[src/rtl/display_pkg.sv]
// Shared definitions for the 8x8 bi-colour display: frame geometry, drawing opcodes, colours.
package display_pkg;

  localparam int unsigned FB_ADDR_W  = 6;
  localparam int unsigned FB_COLOR_W = 2;

  localparam logic [2:0] OP_NOP   = 3'd0;
  localparam logic [2:0] OP_SET   = 3'd1;
  localparam logic [2:0] OP_ROW   = 3'd2;
  localparam logic [2:0] OP_COL   = 3'd3;
  localparam logic [2:0] OP_FILL  = 3'd4;
  localparam logic [2:0] OP_CLEAR = 3'd5;

  localparam logic [1:0] C_OFF    = 2'b00;
  localparam logic [1:0] C_GREEN  = 2'b01;
  localparam logic [1:0] C_RED    = 2'b10;
  localparam logic [1:0] C_YELLOW = 2'b11;

  typedef enum logic [1:0] {SwSingle, SwRow, SwCol, SwFull} sweep_mode_e;

  typedef enum logic [1:0] {StIdle, StWrite, StFin} fb_state_e;

  function automatic logic op_is_write(input logic [2:0] op);
    return (op >= OP_SET) && (op <= OP_CLEAR);
  endfunction

  function automatic sweep_mode_e op_to_mode(input logic [2:0] op);
    sweep_mode_e mode;
    case (op)
      OP_ROW:            mode = SwRow;
      OP_COL:            mode = SwCol;
      OP_FILL, OP_CLEAR: mode = SwFull;
      default:           mode = SwSingle;
    endcase
    return mode;
  endfunction

endpackage

[src/rtl/display_fb_writer_if.sv]
// Drawing-command handshake between control logic (master) and the frame writer (slave).
interface display_fb_writer_if #(
  parameter int unsigned ADDR_W  = display_pkg::FB_ADDR_W,
  parameter int unsigned COLOR_W = display_pkg::FB_COLOR_W
);

  logic               cmd_valid;
  logic               cmd_ready;
  logic [2:0]         cmd_op;
  logic [ADDR_W-1:0]  cmd_pos;
  logic [COLOR_W-1:0] cmd_color;

  modport master (
    output cmd_valid,
    output cmd_op,
    output cmd_pos,
    output cmd_color,
    input  cmd_ready
  );

  modport slave (
    input  cmd_valid,
    input  cmd_op,
    input  cmd_pos,
    input  cmd_color,
    output cmd_ready
  );

endinterface

[src/rtl/display_fb_sweep_gen.sv]
// Pixel sweep for one burst: index counter, row/col/full address mux and last-index flag.
module display_fb_sweep_gen
  import display_pkg::*;
(
  input  logic                 scan_clk,
  input  logic                 rst_n,
  input  logic                 start,
  input  logic                 step,
  input  sweep_mode_e          mode,
  input  logic [FB_ADDR_W-1:0] pos,
  output logic                 last,
  output logic [FB_ADDR_W-1:0] nxt_addr,
  output logic                 nxt_last
);

  logic [5:0]           cnt_q, cnt_d;
  sweep_mode_e          mode_q, mode_d;
  logic [FB_ADDR_W-1:0] pos_q, pos_d;

  function automatic logic is_last(input sweep_mode_e m, input logic [5:0] idx);
    logic res;
    case (m)
      SwRow, SwCol: res = (idx[2:0] == 3'd7);
      SwFull:       res = (idx == 6'd63);
      default:      res = 1'b1;
    endcase
    return res;
  endfunction

  function automatic logic [FB_ADDR_W-1:0] sweep_addr(input sweep_mode_e m,
                                                      input logic [FB_ADDR_W-1:0] p,
                                                      input logic [5:0] idx);
    logic [FB_ADDR_W-1:0] res;
    case (m)
      SwRow:   res = {p[5:3], idx[2:0]};
      SwCol:   res = {idx[2:0], p[2:0]};
      SwFull:  res = idx;
      default: res = p;
    endcase
    return res;
  endfunction

  always_comb begin
    cnt_d  = cnt_q;
    mode_d = mode_q;
    pos_d  = pos_q;
    if (start) begin
      cnt_d  = '0;
      mode_d = mode;
      pos_d  = pos;
    end else if (step) begin
      cnt_d = cnt_q + 6'd1;
    end
  end

  // Address and last flag are looked up on the next index so the writer can register them.
  assign last     = is_last(mode_q, cnt_q);
  assign nxt_last = is_last(mode_d, cnt_d);
  assign nxt_addr = sweep_addr(mode_d, pos_d, cnt_d);

  always_ff @(posedge scan_clk or negedge rst_n) begin
    if (!rst_n) begin
      cnt_q  <= '0;
      mode_q <= SwSingle;
      pos_q  <= '0;
    end else begin
      cnt_q  <= cnt_d;
      mode_q <= mode_d;
      pos_q  <= pos_d;
    end
  end

endmodule

[src/rtl/display_fb_writer.sv]
// Frame RAM write side: turns drawing commands into bursts of single-pixel writes.
module display_fb_writer
  import display_pkg::*;
#(
  parameter int unsigned ADDR_W  = FB_ADDR_W,
  parameter int unsigned COLOR_W = FB_COLOR_W
) (
  input  logic                scan_clk,
  input  logic                rst_n,
  display_fb_writer_if.slave  cmd,
  output logic                ram_wr_en,
  output logic [ADDR_W-1:0]   ram_wr_addr,
  output logic [COLOR_W-1:0]  ram_wr_data,
  output logic                busy,
  output logic                done
);

  fb_state_e            state_q, state_d;
  logic [COLOR_W-1:0]   color_q, color_d;
  logic                 accept, start, step;
  logic                 last, nxt_last;
  logic [FB_ADDR_W-1:0] nxt_addr;
  logic                 wr_en_d, done_d, busy_d;
  logic [ADDR_W-1:0]    addr_d;
  logic [COLOR_W-1:0]   data_d;

  assign cmd.cmd_ready = (state_q == StIdle);
  assign accept        = cmd.cmd_valid && cmd.cmd_ready;

  display_fb_sweep_gen u_sweep (
    .scan_clk (scan_clk),
    .rst_n    (rst_n),
    .start    (start),
    .step     (step),
    .mode     (op_to_mode(cmd.cmd_op)),
    .pos      (cmd.cmd_pos),
    .last     (last),
    .nxt_addr (nxt_addr),
    .nxt_last (nxt_last)
  );

  always_ff @(posedge scan_clk or negedge rst_n) begin
    if (!rst_n) begin
      state_q     <= StIdle;
      color_q     <= '0;
      ram_wr_en   <= 1'b0;
      ram_wr_addr <= '0;
      ram_wr_data <= '0;
      busy        <= 1'b0;
      done        <= 1'b0;
    end else begin
      state_q     <= state_d;
      color_q     <= color_d;
      ram_wr_en   <= wr_en_d;
      ram_wr_addr <= addr_d;
      ram_wr_data <= data_d;
      busy        <= busy_d;
      done        <= done_d;
    end
  end

  always_comb begin
    state_d = state_q;
    color_d = color_q;
    start   = 1'b0;
    step    = 1'b0;
    unique case (state_q)
      StIdle: begin
        if (accept) begin
          start   = 1'b1;
          color_d = (cmd.cmd_op == OP_CLEAR) ? C_OFF : cmd.cmd_color;
          state_d = op_is_write(cmd.cmd_op) ? StWrite : StFin;
        end
      end
      StWrite: begin
        if (last) begin
          state_d = StIdle;
        end else begin
          step = 1'b1;
        end
      end
      StFin:   state_d = StIdle;
      default: state_d = StIdle;
    endcase
  end

  // Outputs are registered from next-state values so the first write lands right after accept.
  always_comb begin
    wr_en_d = (state_d == StWrite);
    done_d  = (state_d == StFin) || (wr_en_d && nxt_last);
    busy_d  = (state_d != StIdle);
    addr_d  = wr_en_d ? nxt_addr : ram_wr_addr;
    data_d  = wr_en_d ? color_d : ram_wr_data;
  end

endmodule
[src/flat_wrapper.sv]
// flat-port wrapper written by rule: the top's interface ports become plain ports
module display_fb_writer_flat import display_pkg::*;
#(
  parameter int unsigned ADDR_W  = FB_ADDR_W,
  parameter int unsigned COLOR_W = FB_COLOR_W
)
  (scan_clk, rst_n, ram_wr_en, ram_wr_addr, ram_wr_data, busy, done, cmd_cmd_valid, cmd_cmd_op, cmd_cmd_pos, cmd_cmd_color, cmd_cmd_ready);
  display_fb_writer_if #(.ADDR_W(ADDR_W), .COLOR_W(COLOR_W)) cmd_i ();
  input  logic scan_clk;
  input  logic rst_n;
  output logic ram_wr_en;
  output logic [ADDR_W-1:0] ram_wr_addr;
  output logic [COLOR_W-1:0] ram_wr_data;
  output logic busy;
  output logic done;
  input wire logic [$bits(cmd_i.cmd_valid)-1:0] cmd_cmd_valid;
  input wire logic [$bits(cmd_i.cmd_op)-1:0] cmd_cmd_op;
  input wire logic [$bits(cmd_i.cmd_pos)-1:0] cmd_cmd_pos;
  input wire logic [$bits(cmd_i.cmd_color)-1:0] cmd_cmd_color;
  output wire logic [$bits(cmd_i.cmd_ready)-1:0] cmd_cmd_ready;
  assign cmd_i.cmd_valid = cmd_cmd_valid;
  assign cmd_i.cmd_op = cmd_cmd_op;
  assign cmd_i.cmd_pos = cmd_cmd_pos;
  assign cmd_i.cmd_color = cmd_cmd_color;
  assign cmd_cmd_ready = cmd_i.cmd_ready;
  display_fb_writer #(.ADDR_W(ADDR_W), .COLOR_W(COLOR_W)) u_core (.scan_clk(scan_clk), .rst_n(rst_n), .cmd(cmd_i), .ram_wr_en(ram_wr_en), .ram_wr_addr(ram_wr_addr), .ram_wr_data(ram_wr_data), .busy(busy), .done(done));
endmodule
[config.mk]
export PLATFORM = asap7
export DESIGN_NAME = display_fb_writer_flat
export DESIGN_NICKNAME = d
export VERILOG_FILES = /design/src/rtl/display_pkg.sv /design/src/rtl/display_fb_writer_if.sv /design/src/rtl/display_fb_sweep_gen.sv /design/src/rtl/display_fb_writer.sv /design/src/flat_wrapper.sv
export SDC_FILE = /design/constraint.sdc
export NUM_CORES = 1
export LEC_CHECK = 0
export ABC_AREA = 1
export BUFFER_PORTS_ARGS = -buffer_cell BUFx2_ASAP7_75t_R
export CAP_MARGIN = 20
export CORE_ASPECT_RATIO = 1.75
export CORE_MARGIN = 0.75
export CORE_UTILIZATION = 58
export CORNER = WC
export DETAILED_ROUTE_END_ITERATION = 6
export GPL_TIMING_DRIVEN = 1
export PLACE_DENSITY = 0.91
export RECOVER_POWER = 25
export SLEW_MARGIN = 15
export SYNTH_ARGS = -nofsm -noshare
export SYNTH_HDL_FRONTEND = slang
export SYNTH_HIERARCHICAL = 1
export SYNTH_MINIMUM_KEEP_SIZE = 0
export SYNTH_SLANG_ARGS = --single-unit
[constraint.sdc]
# times in ps, capacitances in fF
create_clock -name scan_clk -period 790 [get_ports scan_clk]
set_input_delay 39.5 -clock scan_clk [delete_from_list [all_inputs] [get_ports scan_clk]]
set_output_delay 39.5 -clock scan_clk [all_outputs]
set_load 2 [all_outputs]
; Yosys cells after proc, flatten, opt, wreduce, memory -nomap -nowiden
; Index checks and enable logic that the tools add are counted.
[word_totals]
wordCells = 58
inputBits = 14
reg_bits = 29
[classes]
n_reduce_logical = 9
n_mux = 19
magnitude_cmp = 2
eq_ne = 17
add_sub_neg = 1
[ops]
columns = operator, count
row1 = $mux 6, 3
row2 = $pmux 6 s3, 1
row3 = $mux 2, 7
row4 = $eq 3x3->1 const B, 4
row5 = $eq 6x6->1 const B, 2
row6 = $eq 2x2->1 const B, 5
row7 = $eq 2x1->1 const B, 4
row8 = $add 6x1->6 const B, 1
row9 = $eq 3x2->1 const B, 2
row10 = $pmux 2 s3, 1
row11 = $reduce_or 2->1, 3
row12 = $mux 1, 4
row13 = $pmux 1 s2, 2
row14 = $pmux 2 s2, 1
row15 = $ge 3x1->1 const B, 1
row16 = $le 3x3->1 const B, 1
row17 = $logic_and 1x1->1, 3
row18 = $logic_not 2->1, 1
row19 = $reduce_bool 2->1, 1
row20 = $logic_or 1x1->1, 1

; Longest topological paths before layout
; Gate-level depths: netlist of run 1.
[depth]
word_depth = 11
ltp_mapped = 18
mapped_depth_nobuf = 16

; Modules after synthesis
; The synthesis of run 1 kept the hierarchy.
[by_module_without_submodules]
columns = module, n_inst, area_each_um2, seq_area_each_um2, cells_per_inst
row1 = display_fb_sweep_gen, 1, 13.807, 5.307, 101
row2 = display_fb_writer, 1, 12.364, 5.307, 88

; Worst setup path after synthesis of run 1
; No wires, ideal clock.
[synth_timing]
kind = register to register
start = register u_core.u_sweep.cnt_q[1]
end = register u_core.ram_wr_addr[4]
slack_ps = 179.0
path_stages_with_launch = 17
required_ps = 753.7
arrival_time_ps = 574.6
cell_sequence = DFFASRHQNx1 -> NOR3x1 -> MAJx2 -> AO21x1 -> INVx1 -> NAND3x2 -> BUFx12f -> INVx1 -> BUFx3 -> NAND2x1 -> NAND2x1 -> AND3x1 -> BUFx2 -> AOI22x1 -> NAND2x2 -> AOI21x1 -> NOR2x1
[synth_via]
elab_chain_cells = 7
word_cells_on_any_way = 12
classes_between = add/sub (1) / eq/ne (3) / mux (8)
[synth_lines]
columns = element, line_no
row1 = "start, declared", display_fb_sweep_gen.sv:16  ; logic [5:0] cnt_q, cnt_d;
row2 = "start signal, assigned", display_fb_sweep_gen.sv:67  ; cnt_q <= cnt_d;
row3 = $eq 6x6->1 or $eq 3x3->1 (tied branches), "display_fb_sweep_gen.sv:24, display_fb_sweep_gen.sv:23"
row4 = $pmux 1 s2 *, display_fb_sweep_gen.sv:22  ; case (m)
row5 = net u_core.last, display_fb_writer.sv:21  ; logic last, nxt_last;
row6 = $mux 1 *, display_fb_writer.sv:76  ; if (last) begin
row7 = $mux 1 *, display_fb_writer.sv:67  ; unique case (state_q)
row8 = net u_core.step, display_fb_writer.sv:20  ; logic accept, start, step;
row9 = $mux 6 *, display_fb_sweep_gen.sv:51  ; end else if (step) begin
row10 = $mux 6 *, display_fb_sweep_gen.sv:47  ; if (start) begin
row11 = net u_core.u_sweep.cnt_d[1], display_fb_sweep_gen.sv:16
row12 = $pmux 6 s3 *, display_fb_sweep_gen.sv:34  ; case (m)
row13 = net u_core.nxt_addr[4], display_fb_writer.sv:22  ; logic [FB_ADDR_W-1:0] nxt_addr;
row14 = "end signal, assigned", display_fb_writer.sv:55  ; ram_wr_addr <= addr_d;
row15 = "end, declared", display_fb_writer.sv:12  ; output logic [ADDR_W-1:0] ram_wr_addr,
; The timed path passes the listed nets; every way through them passes the cells marked *.
; A chain may end at the register's enable or synchronous reset.

; Worst setup path after layout of run 1
; Ends and elaborated chain as after synthesis.

==> tab_implementation.tex, run 1 <==
\begin{tabular}{lr}
\hline
Metric & Value \\
\hline
\multicolumn{2}{l}{\textbf{Outcome}} \\
Result of the run & finished, final reports clean \\
\multicolumn{2}{l}{\textbf{Timing}} \\
Worst Tran Pin Value & 187 ps \\
Post-route clock skew & 8.26 ps \\
Final hold viol count & 0 \\
Achievable clock frequency & 1440 MHz \\
Max\_slew headroom & 41.5\% \\
Slew Limit Fails & 0 \\
Period utilisation layout & 87.7\% \\
Post-route minimum period & 693 ps \\
Final worst slack & 97.2 ps \\
RSZ-0062 raised after global routing & false \\
Setup Viol. Count Final & 0 \\
Final total negative setup slack & 0 ps \\
\multicolumn{2}{l}{\textbf{Finish}} \\
Total area of multi-input combinational cells & 12.6 um2 \\
ANT cells & 0 \\
Synthesis-to-finish area growth & 17.8\% \\
Layout Utilization & 71.1\% \\
Non-filler instance count after layout & 308 \\
Seq. cell area & 10.6 um2 \\
Fraction of layout cells with a size suffix above 1 & 27.5\% \\
Number of filler cells placed in the layout & 217 \\
Final nets & 259 \\
\multicolumn{2}{l}{\textbf{Worst setup path}} \\
Arrival time worst endpoint & 744 ps \\
Startpoint type of the worst setup path & flop \\
Critical path endpoint category & flop \\
Critical path peak fanout & 12 \\
Type of the worst setup path & reg -> reg \\
Cell chain of the critical path & NOR3x1 -> MAJx2 -> AO21x1 -> INVx1 -> NAND3x2 -> INVx1 -> NAND2x2 -> INVx2 -> NAND2x1 -> AND2x2 -> AND2x4 -> NAND2x1 -> NAND2x2 -> AOI21x1 -> NOR2x1 \\
Crit path required time & 841 ps \\
Number of buffers and inverters on the critical path & 3 \\
Setup slack of the worst register-to-register path & 97 ps \\
Crit path depth & 15 \\
Cell type of the slowest stage on the worst timing path & DFFASRHQNx1 \\
Crit path max-delay family & simple AND/OR/NAND/NOR gates \\
Number of cell instances on the worst register-to-register path & 15 \\
Delay contributed by the slowest stage of the critical path & 139 ps \\
\multicolumn{2}{l}{\textbf{Floorplan}} \\
Count of pins on the block boundary & 26 \\
Effective utilization at floorplan & 60.3\% \\
Row count & 32 \\
Die Footprint & 68.3 um2 \\
Core Area & 43.4 um2 \\
Height of the chip & 10.4 um \\
Die Width & 6.58 um \\
\multicolumn{2}{l}{\textbf{Power and ir drop}} \\
Leak & 257 nW \\
Int Power & 0.0000897 W \\
Max rail drop VDD & 0.00170 V \\
Switching part of the total power & 44.3\% \\
Switching power of the nets & 0.0000715 W \\
Power share of the clock group & 9.8\% \\
Power share of the combinational group & 54.9\% \\
Total power & 0.000161 W \\
Portion of total power attributed to sequential cells & 35.3\% \\
Pwr/cell area & 5230 nW/um2 \\
\multicolumn{2}{l}{\textbf{Synth}} \\
Post-synth cell types & 26 \\
Post-synthesis instance area & 26.2 um2 \\
Area fraction of the dominant cell type after synthesis & 40.6\% \\
Number of synthesized register bits & 28 \\
Most used standard cell by instance count after synthesis & DFFASRHQNx1 \\
Post-synth ARST share & 100\% \\
Cell count after synthesis & 189 \\
Most area-consuming cells after synthesis & DFFASRHQNx1, AOI21x1, NAND2x1, NOR2x1, OAI21x1 \\
Sequential fraction of the synthesis area & 40.6\% \\
Top flip-flop cell by instance count after synthesis & DFFASRHQNx1 \\
Average cell area after synthesis & 0.138 um2 \\
Synth warnings & 34 \\
Post-synthesis cell type with the largest combined area & DFFASRHQNx1 \\
Most numerous cell types in the synthesized netlist & DFFASRHQNx1, INVx1, NAND2x1 \\
\multicolumn{2}{l}{\textbf{Place}} \\
Setup slack after placement & 110 ps \\
Cell Count Post-Placement & 295 \\
RD Place Congestion & 0.524 \\
Port Buffers & 25 \\
Detailed placement HPWL & 349 um \\
\multicolumn{2}{l}{\textbf{Hold path}} \\
Worst hold path type & in -> async \\
\multicolumn{2}{l}{\textbf{Clocking}} \\
Root cell of the clock tree & BUFx2 \\
Clock sink total & 28 \\
Post\_cts resized & 0 \\
Skew-Pair Late Insertion Delay & 77 ps \\
Clock Tree Buf Depth & 2 \\
Clock H-tree levels & 1 \\
TritonCTS clock tree & done \\
Worst-path clk slew & 70 ps \\
Post-CTS setup repair buffer count & 0 \\
TritonCTS buffer count & 3 \\
\multicolumn{2}{l}{\textbf{Run}} \\
Reported max-cap violation count & 0 \\
\multicolumn{2}{l}{\textbf{Route}} \\
Ratio of routed vias to standard cells & 5.66 \\
Iteration-0 DRC count of the detailed router & 33 \\
Count of TritonRoute iterations in the first routing pass & 2 \\
WL final & 442 um \\
Post-DRT Antenna Nets & 0 \\
Average wire per cell in the routed design & 1.44 um \\
Total number of vias & 1,743 \\
Drt drc & 0 \\
\multicolumn{2}{l}{\textbf{Global routing}} \\
Largest net degree at the start of global routing & 29 \\
First-pass GRT wire length & 756 um \\
Total grt overflow & 0 \\
Total global routing track utilization & 8.69\% \\
Via count of the first global-routing pass & 1,756 \\
\hline
\end{tabular}
==> layer usage <==
metal	wire length, um	GRT usage [%]	up-vias
M5	19	3.42	0
M4	25	1.33	24
M7	0	0	-
M2	135	16.4	970
M3	262	20.3	84
M6	0	0	0
M1	-	-	665
==> path summary, 6_finish.rpt <==
kind | from | end
setup / recovery | u_core/u_sweep/cnt_q[1] | u_core/ram_wr_addr[4]
min in group scan_clk | cmd_cmd_color[0] | u_core/color_q[0]
setup reg to reg | u_core/u_sweep/cnt_q[1] | u_core/ram_wr_addr[4]
hold / removal | rst_n | u_core/color_q[1]
max in group asynchronous | rst_n | u_core/u_sweep/cnt_q[2]
hold reg to reg | u_core/ram_wr_addr[1] | u_core/ram_wr_addr[1]
==> repair_timing <==
item | 4_1_cts | 5_1_grt
setup endpoints to repair | 0 | 0
hold buffers | 9 | 0
hold endpoints to repair | 36 | 0
==> power groups by stage <==
stage / clock (W) / combinational (W) / sequential (W)
floorplan: 0 / 0.0000794 / 0.0000569
global placement: 0 / 0.0000870 / 0.0000574
detailed placement: 0 / 0.0000876 / 0.0000579
CTS: 0.0000159 / 0.0000888 / 0.0000570
global route: 0.0000169 / 0.0000935 / 0.0000578
finish: 0.0000158 / 0.0000887 / 0.0000570
==> area by class of cell <==
cell class	instances	share of cell area, %
inverter	34	5.34
tie	28	3.97
tap	64	6.05
sequential	28	34.4
multi-input combinational	116	40.9
clock buffer	4	1.28
timing repair buffer	34	8.04
==> through the flow <==
stage	hold slack, ps	area, um2
after global routing	2.39	30.8
after floorplan	11.3	27.3
after CTS	5.52	30.8
final	5.10	30.8
after detailed placement	76.4	29.8
after global placement	75.4	29.8
==> logic make-up after synthesis <==
group / count (synthesis) / synth area share, %
AO/OA/AOI/OAI: 48 / 20.5
adder cells (fa/ha/maj): 1 / 0.501
buffers and inverters: 43 / 10.9
AND/OR/NAND/NOR: 67 / 27.2
flip-flops: 28 / 40.6
other: 2 / 0.334
==> flip-flops by register name (all words and copies together) (netlist names) <==
name                   count
u_core/ram_wr_addr         6
u_core/u_sweep/cnt_q       6
u_core/u_sweep/pos_q       6
u_core/color_q             2
u_core/ram_wr_data         2
u_core/state_q             2
u_core/u_sweep/mode_q      2
u_core/busy                1
u_core/done                1
==> worst reg2reg max path, delay by kind of cell, from the launching register on <==
| kind | cells | stage delay [ps] |
|---|---|---|
| and+or+nand+nor | 9 | 312 |
| DFF | 1 | 139 |
| buffers and inverters | 3 | 132 |
| adders and majority gates | 1 | 46 |
| AOI/OAI and AO/OA | 2 | 39 |
==> cells in the final DEF, fill, tap and decap left out, types with 2 or more instances in the layout <==
master / n
NAND3x1: 5
BUFx2: 37
DFFASRHQNx1: 28
AND2x2: 9
OAI21x1: 11
NOR3x1: 3
INVx2: 5
INVx4: 2
AOI21x1: 17
NOR2x1: 18
TIEHIx1: 28
AOI22x1: 3
NAND2x2: 4
INVx1: 27
OA21x2: 2
AO21x1: 14
NAND2x1: 22
NOR2x2: 3
Power figures use the tool's default switching activity.
==> run 2: changes to the inputs <==
--- a/config.mk
+++ b/config.mk
@@ -6,14 +6,15 @@
 export NUM_CORES = 1
 export LEC_CHECK = 0
 export ABC_AREA = 1
-export BUFFER_PORTS_ARGS = -buffer_cell BUFx2_ASAP7_75t_R
 export CAP_MARGIN = 20
 export CORE_ASPECT_RATIO = 1.75
 export CORE_MARGIN = 0.75
-export CORE_UTILIZATION = 58
+export CORE_UTILIZATION = 63
 export CORNER = WC
 export DETAILED_ROUTE_END_ITERATION = 6
+export DONT_BUFFER_PORTS = 1
 export GPL_TIMING_DRIVEN = 1
+export HOLD_SLACK_MARGIN = 3.0
 export PLACE_DENSITY = 0.91
 export RECOVER_POWER = 25
 export SLEW_MARGIN = 15
==> tab_implementation.tex, run 2 (same netlist as run 1, synthesis figures left out) <==
\begin{tabular}{lr}
\hline
Metric & Value \\
\hline
\multicolumn{2}{l}{\textbf{Clocking}} \\
TritonCTS buffer count & 3 (unchanged) \\
Skew-Pair Late Insertion Delay & 75 ps (was 77 ps) \\
Root cell of the clock tree & BUFx2 (unchanged) \\
Clock H-tree levels & 1 (unchanged) \\
Clock Tree Buf Depth & 2 (unchanged) \\
Post\_cts resized & 0 (unchanged) \\
TritonCTS clock tree & done (unchanged) \\
Clock sink total & 28 (unchanged) \\
Worst-path clk slew & 68 ps (was 70 ps) \\
\multicolumn{2}{l}{\textbf{Timing}} \\
Slew Limit Fails & 0 (unchanged) \\
Final hold viol count & 0 (unchanged) \\
RSZ-0062 raised after global routing & false (unchanged) \\
Post-route minimum period & 699 ps (was 693 ps) \\
Setup Viol. Count Final & 0 (unchanged) \\
Final worst slack & 91.4 ps (was 97.2 ps) \\
Post-route clock skew & 8.12 ps (was 8.26 ps) \\
Achievable clock frequency & 1430 MHz (was 1440 MHz) \\
Max\_slew headroom & 40.5\% (was 41.5\%) \\
Final hold slack & 6.05 ps (was 5.10 ps) \\
Period utilisation layout & 88.4\% (was 87.7\%) \\
Worst Tran Pin Value & 190 ps (was 187 ps) \\
Final total negative setup slack & 0 ps (unchanged) \\
\multicolumn{2}{l}{\textbf{Worst setup path}} \\
Critical path peak fanout & 12 (unchanged) \\
Type of the worst setup path & reg -> reg (unchanged) \\
Arrival time worst endpoint & 748 ps (was 744 ps) \\
Startpoint type of the worst setup path & flop (unchanged) \\
Critical path endpoint category & flop (unchanged) \\
Crit path required time & 840 ps (was 841 ps) \\
\multicolumn{2}{l}{\textbf{Floorplan}} \\
Row count & 31 (was 32) \\
Die Width & 6.37 um (was 6.58 um) \\
Effective utilization at floorplan & 64.3\% (was 60.3\%) \\
Count of pins on the block boundary & 26 (unchanged) \\
Die Footprint & 63.9 um2 (was 68.3 um2) \\
Height of the chip & 10.0 um (was 10.4 um) \\
Core Area & 40.7 um2 (was 43.4 um2) \\
\multicolumn{2}{l}{\textbf{Route}} \\
Iteration-0 DRC count of the detailed router & 15 (was 33) \\
Total number of vias & 1,702 (was 1,743) \\
Post-DRT Antenna Nets & 0 (unchanged) \\
Count of TritonRoute iterations in the first routing pass & 4 (was 2) \\
Drt drc & 0 (unchanged) \\
Average wire per cell in the routed design & 1.49 um (was 1.44 um) \\
WL final & 441 um (was 442 um) \\
Ratio of routed vias to standard cells & 5.75 (was 5.66) \\
\multicolumn{2}{l}{\textbf{Global routing}} \\
Via count of the first global-routing pass & 1,677 (was 1,756) \\
Total global routing track utilization & 9.12\% (was 8.69\%) \\
Largest net degree at the start of global routing & 29 (unchanged) \\
Total grt overflow & 0 (unchanged) \\
First-pass GRT wire length & 739 um (was 756 um) \\
\multicolumn{2}{l}{\textbf{Finish}} \\
Top Registers & u\_core/ram\_wr\_addr: 6 flops, u\_core/u\_sweep/cnt\_q: 6 flops, u\_core/u\_sweep/pos\_q: 6 flops (unchanged) \\
Synthesis-to-finish area growth & 14.8\% (was 17.8\%) \\
Number of filler cells placed in the layout & 174 (was 217) \\
Most used cells in the layout excluding fill and tap cells & DFFASRHQNx1, TIEHIx1, BUFx2, INVx1, NAND2x1 (was BUFx2, DFFASRHQNx1, TIEHIx1, INVx1, NAND2x1) \\
ANT cells & 0 (unchanged) \\
Fraction of layout cells with a size suffix above 1 & 24.4\% (was 27.5\%) \\
Final nets & 249 (was 259) \\
\multicolumn{2}{l}{\textbf{Power and ir drop}} \\
Leak & 248 nW (was 257 nW) \\
Max rail drop VDD & 0.00184 V (was 0.00170 V) \\
Pwr/cell area & 5290 nW/um2 (was 5230 nW/um2) \\
Total power & 0.000159 W (was 0.000161 W) \\
\multicolumn{2}{l}{\textbf{Hold path}} \\
Worst hold path type & in -> async (unchanged) \\
\multicolumn{2}{l}{\textbf{Place}} \\
Detailed placement HPWL & 329 um (was 349 um) \\
Setup slack after placement & 109 ps (was 110 ps) \\
Port Buffers & 0 (was 25) \\
RD Place Congestion & 0.535 (was 0.524) \\
\multicolumn{2}{l}{\textbf{Outcome}} \\
Result of the run & finished, final reports clean (unchanged) \\
\multicolumn{2}{l}{\textbf{Run}} \\
Reported max-cap violation count & 0 (unchanged) \\
\hline
\end{tabular}
==> run 2: cell count changes in the layout (fill, tap and decap cells not counted), sizes merged <==
cell	delta
BUF	-10
==> run 2: power by group <==
part,internal [W],switching (W)
clock network,0.00000642,0.00000908
registers,0.0000490,0.00000798
logic,0.0000326,0.0000537
total,0.0000880,0.0000708
==> run 2: path summary, 6_finish.rpt <==
kind / start / endpoint / cells after the start / slack (ps)
worst max-delay path: u_core/u_sweep/cnt_q[1] / u_core/ram_wr_addr[4] / 15 / 91
worst min-delay path: rst_n / u_core/state_q[0] / 2 / 6
worst max register to register: u_core/u_sweep/cnt_q[1] / u_core/ram_wr_addr[4] / 15 / 91
worst min register to register: u_core/u_sweep/mode_q[1] / u_core/u_sweep/mode_q[1] / 1 / 111
max in group asynchronous: rst_n / u_core/u_sweep/cnt_q[2] / 2 / 730
min in group scan_clk: cmd_cmd_pos[1] / u_core/u_sweep/pos_q[1] / 3 / 12
==> run 2: layer usage <==
layer | wire, um | track usage [%] | vias up
M7 | 0 | 0 | -
M5 | 19 | 3.21 | 0
M6 | 0 | 0 | 0
M1 | - | - | 645
M3 | 259 | 21.8 | 98
M2 | 130 | 16.8 | 934
M4 | 32 | 2.03 | 25
==> run 2: critical path, cell delays in order (launching register included) <==
cell and delay [ps]:
DFFASRHQNx1 139, NOR3x1 48, MAJx2 46, AO21x1 23
INVx1 21, NAND3x2 66, INVx1 83, NAND2x2 47
INVx2 24, NAND2x1 28, AND2x2 36, AND2x4 28
NAND2x1 18, NAND2x2 20, AOI21x1 18, NOR2x1 22
==> run 2: final cells by class <==
class                   instances  area, um2  share of cell area [%]
clock buffers                   4      0.394                    1.31
inverters                      34       1.65                    5.48
multi-input cells             116       12.6                    42.0
flip-flops and latches         28       10.6                    35.3
well taps                      62       1.81                    6.02
tie cells                      28       1.22                    4.08
repair buffers                 24       1.75                    5.82
==> run 2: repair_timing <==
action / in CTS / in global routing
hold buffers: 24 / 0
endpoints found under the hold margin: 42 / 0
setup buffers: 0 / 0
==> run 2: through the flow <==
| stage | cell area, um2 | util (%) | std cells |
|---|---|---|---|
| after detailed placement | 27.9 | 68.6 | 268 |
| after CTS | 30.0 | 73.9 | 296 |
| after global placement | 27.9 | 68.6 | 268 |
| final | 30.0 | 73.9 | 296 |
| after floorplan | 27.3 | - | 215 |
| after global routing | 30.0 | 73.9 | 296 |
==> run 3: changes to the inputs <==
--- a/config.mk
+++ b/config.mk
@@ -9,13 +9,13 @@
 export CAP_MARGIN = 20
 export CORE_ASPECT_RATIO = 1.75
 export CORE_MARGIN = 0.75
-export CORE_UTILIZATION = 63
+export CORE_UTILIZATION = 28
 export CORNER = WC
 export DETAILED_ROUTE_END_ITERATION = 6
 export DONT_BUFFER_PORTS = 1
 export GPL_TIMING_DRIVEN = 1
 export HOLD_SLACK_MARGIN = 3.0
-export PLACE_DENSITY = 0.91
+export PLACE_DENSITY = 0.54
 export RECOVER_POWER = 25
 export SLEW_MARGIN = 15
 export SYNTH_ARGS = -nofsm -noshare
==> tab_implementation.tex, run 3 (same netlist as run 1, synthesis figures left out) <==
\begin{tabular}{lr}
\hline
Metric & Value \\
\hline
\multicolumn{2}{l}{\textbf{Outcome}} \\
Result of the run & finished, final reports clean (unchanged) \\
\multicolumn{2}{l}{\textbf{Worst setup path}} \\
Startpoint of the worst register-to-register path & u\_core/u\_sweep/cnt\_q[1] (unchanged) \\
Cell type of the slowest stage on the worst timing path & DFFASRHQNx1 (unchanged) \\
Crit path required time & 847 ps (was 840 ps) \\
Cell chain of the critical path & NOR3x1 -> MAJx2 -> AO21x1 -> INVx1 -> NAND3x2 -> INVx1 -> NAND2x2 -> INVx2 -> NAND2x1 -> AND2x2 -> AND2x4 -> NAND2x1 -> NAND2x2 -> AOI21x1 -> NOR2x1 (unchanged) \\
Setup crit start & u\_core/u\_sweep/cnt\_q[1] (unchanged) \\
Critical path endpoint category & flop (unchanged) \\
Arrival time worst endpoint & 732 ps (was 748 ps) \\
Startpoint type of the worst setup path & flop (unchanged) \\
Crit path max-delay family & simple AND/OR/NAND/NOR gates (unchanged) \\
Delay contributed by the slowest stage of the critical path & 131 ps (was 139 ps) \\
Type of the worst setup path & reg -> reg (unchanged) \\
Critical path peak fanout & 12 (unchanged) \\
Number of buffers and inverters on the critical path & 3 (unchanged) \\
\multicolumn{2}{l}{\textbf{Timing}} \\
Post-route minimum period & 675 ps (was 699 ps) \\
RSZ-0062 raised after global routing & false (unchanged) \\
Achievable clock frequency & 1480 MHz (was 1430 MHz) \\
Setup Viol. Count Final & 0 (unchanged) \\
Final worst slack & 115 ps (was 91.4 ps) \\
Period utilisation layout & 85.4\% (was 88.4\%) \\
Final total negative setup slack & 0 ps (unchanged) \\
Final hold viol count & 0 (unchanged) \\
Slew Limit Fails & 0 (unchanged) \\
Max\_slew headroom & 40.6\% (was 40.5\%) \\
Post-route clock skew & 3.80 ps (was 8.12 ps) \\
Worst Tran Pin Value & 190 ps (about the same) \\
\multicolumn{2}{l}{\textbf{Place}} \\
RD Place Congestion & 0.530 (was 0.535) \\
Port Buffers & 0 (unchanged) \\
Setup slack after placement & 112 ps (was 109 ps) \\
Detailed placement HPWL & 402 um (was 329 um) \\
\multicolumn{2}{l}{\textbf{Global routing}} \\
Total global routing track utilization & 5.24\% (was 9.12\%) \\
First-pass GRT wire length & 811 um (was 739 um) \\
Largest net degree at the start of global routing & 29 (unchanged) \\
Via count of the first global-routing pass & 1,701 (was 1,677) \\
Total grt overflow & 0 (unchanged) \\
\multicolumn{2}{l}{\textbf{Floorplan}} \\
Count of pins on the block boundary & 26 (unchanged) \\
Die Footprint & 126 um2 (was 63.9 um2) \\
Die Width & 8.81 um (was 6.37 um) \\
Effective utilization at floorplan & 28.3\% (was 64.3\%) \\
Height of the chip & 14.3 um (was 10.0 um) \\
Row count & 47 (was 31) \\
Core Area & 92.5 um2 (was 40.7 um2) \\
\multicolumn{2}{l}{\textbf{Clocking}} \\
Post\_cts resized & 0 (unchanged) \\
Skew-Pair Late Insertion Delay & 79 ps (was 75 ps) \\
Post-CTS setup repair buffer count & 0 (unchanged) \\
Root cell of the clock tree & BUFx4 (was BUFx2) \\
Worst-path clk slew & 42 ps (was 68 ps) \\
Clock sink total & 28 (unchanged) \\
TritonCTS buffer count & 3 (unchanged) \\
Clock H-tree levels & 1 (unchanged) \\
Clock Tree Buf Depth & 2 (unchanged) \\
TritonCTS clock tree & done (unchanged) \\
\multicolumn{2}{l}{\textbf{Route}} \\
WL final & 486 um (was 441 um) \\
Top Metal Used & M5 (unchanged) \\
Ratio of routed vias to standard cells & 4.80 (was 5.75) \\
Total number of vias & 1,570 (was 1,702) \\
Drt drc & 0 (unchanged) \\
Average wire per cell in the routed design & 1.49 um (about the same) \\
Post-DRT Antenna Nets & 0 (unchanged) \\
Detailed-routed wire length on M4 & 23 um (was 32 um) \\
Detailed-routed wire length on M3 & 299 um (was 259 um) \\
Count of TritonRoute iterations in the first routing pass & 3 (was 4) \\
Iteration-0 DRC count of the detailed router & 36 (was 15) \\
Detailed-routing wirelength on M2 & 143 um (was 130 um) \\
\multicolumn{2}{l}{\textbf{Finish}} \\
ANT cells & 0 (unchanged) \\
Top Registers & u\_core/ram\_wr\_addr: 6 flops, u\_core/u\_sweep/cnt\_q: 6 flops, u\_core/u\_sweep/pos\_q: 6 flops (unchanged) \\
Number of filler cells placed in the layout & 476 (was 174) \\
Total area of multi-input combinational cells & 12.6 um2 (unchanged) \\
Fraction of layout cells with a size suffix above 1 & 24.0\% (was 24.4\%) \\
Synthesis-to-finish area growth & 18.1\% (was 14.8\%) \\
Most used cells in the layout excluding fill and tap cells & DFFASRHQNx1, TIEHIx1, INVx1, BUFx2, NAND2x1 (was DFFASRHQNx1, TIEHIx1, BUFx2, INVx1, NAND2x1) \\
Seq. cell area & 10.6 um2 (unchanged) \\
Final nets & 249 (unchanged) \\
\multicolumn{2}{l}{\textbf{Hold path}} \\
Worst hold path type & in -> async (unchanged) \\
\multicolumn{2}{l}{\textbf{Power and ir drop}} \\
Leak & 247 nW (was 248 nW) \\
Pwr/cell area & 5100 nW/um2 (was 5290 nW/um2) \\
Total power & 0.000157 W (was 0.000159 W) \\
Max rail drop VDD & 0.000926 V (was 0.00184 V) \\
\multicolumn{2}{l}{\textbf{Run}} \\
Reported max-cap violation count & 0 (unchanged) \\
\hline
\end{tabular}
run 3: cell types whose count changed in the layout (fill, tap and decap cells not counted):
cell | previous run | this run
BUFx2 | 27 | 24
BUFx4 | 0 | 3
BUFx8 | 1 | 0
run 3: metal layers:
layer,global-route usage (%),vias up
M5,2.29,0
M6,0,0
M2,8.29,860
M3,13.1,45
M1,-,644
M7,0,-
M4,1.22,21
run 3: worst reg2reg max path, delay by kind of cell, from the launching register on:
| kind | cells | stage delay (ps) |
|---|---|---|
| compound gates | 2 | 40 |
| fa+ha+maj | 1 | 47 |
| buf+inv | 3 | 127 |
| flops | 1 | 131 |
| simple gates | 9 | 308 |
run 3: final timing paths:
kind	slack, ps	cells after the start	to
worst min register to register	112	3	u_core/ram_wr_addr[0]
max in group asynchronous	736	2	u_core/u_sweep/mode_q[1]
worst max register to register	115	15	u_core/ram_wr_addr[4]
worst max-delay path	115	15	u_core/ram_wr_addr[4]
worst min-delay path	9	2	u_core/busy
min in group scan_clk	13	3	u_core/u_sweep/pos_q[1]
run 3: layout make-up:
| cell class | count | share of cell area [%] |
|---|---|---|
| tie | 28 | 3.96 |
| sequential | 28 | 34.4 |
| inverter | 34 | 5.33 |
| timing repair buffer | 24 | 5.66 |
| tap | 94 | 8.87 |
| clock buffer | 3 | 0.991 |
| multi-input combinational | 116 | 40.8 |
run 3: metrics by stage:
| step | std cells | hold WS [ps] | instance area, um2 | utilization, % |
|---|---|---|---|---|
| CTS | 327 | 10.6 | 30.9 | 33.4 |
| floorplan | 215 | 11.3 | 27.3 | - |
| detailed placement | 300 | 11.8 | 28.8 | 31.2 |
| global placement | 300 | 11.9 | 28.8 | 31.2 |
| global route | 327 | 12.0 | 30.9 | 33.4 |
| finish | 327 | 8.59 | 30.9 | 33.4 |
run 3: report_power, final:
group          leakage [nW]  total [W]  switching, W  internal (W)
combinational           179  0.0000858     0.0000531     0.0000325
sequential             62.5  0.0000566    0.00000755     0.0000490
clock                  4.95  0.0000150    0.00000954    0.00000543
total                   247   0.000157     0.0000702     0.0000870
run 3: repair_timing:
item,CTS,global route
setup endpoints to repair,0,0
endpoints found under the hold margin,41,0
hold buffers,24,0
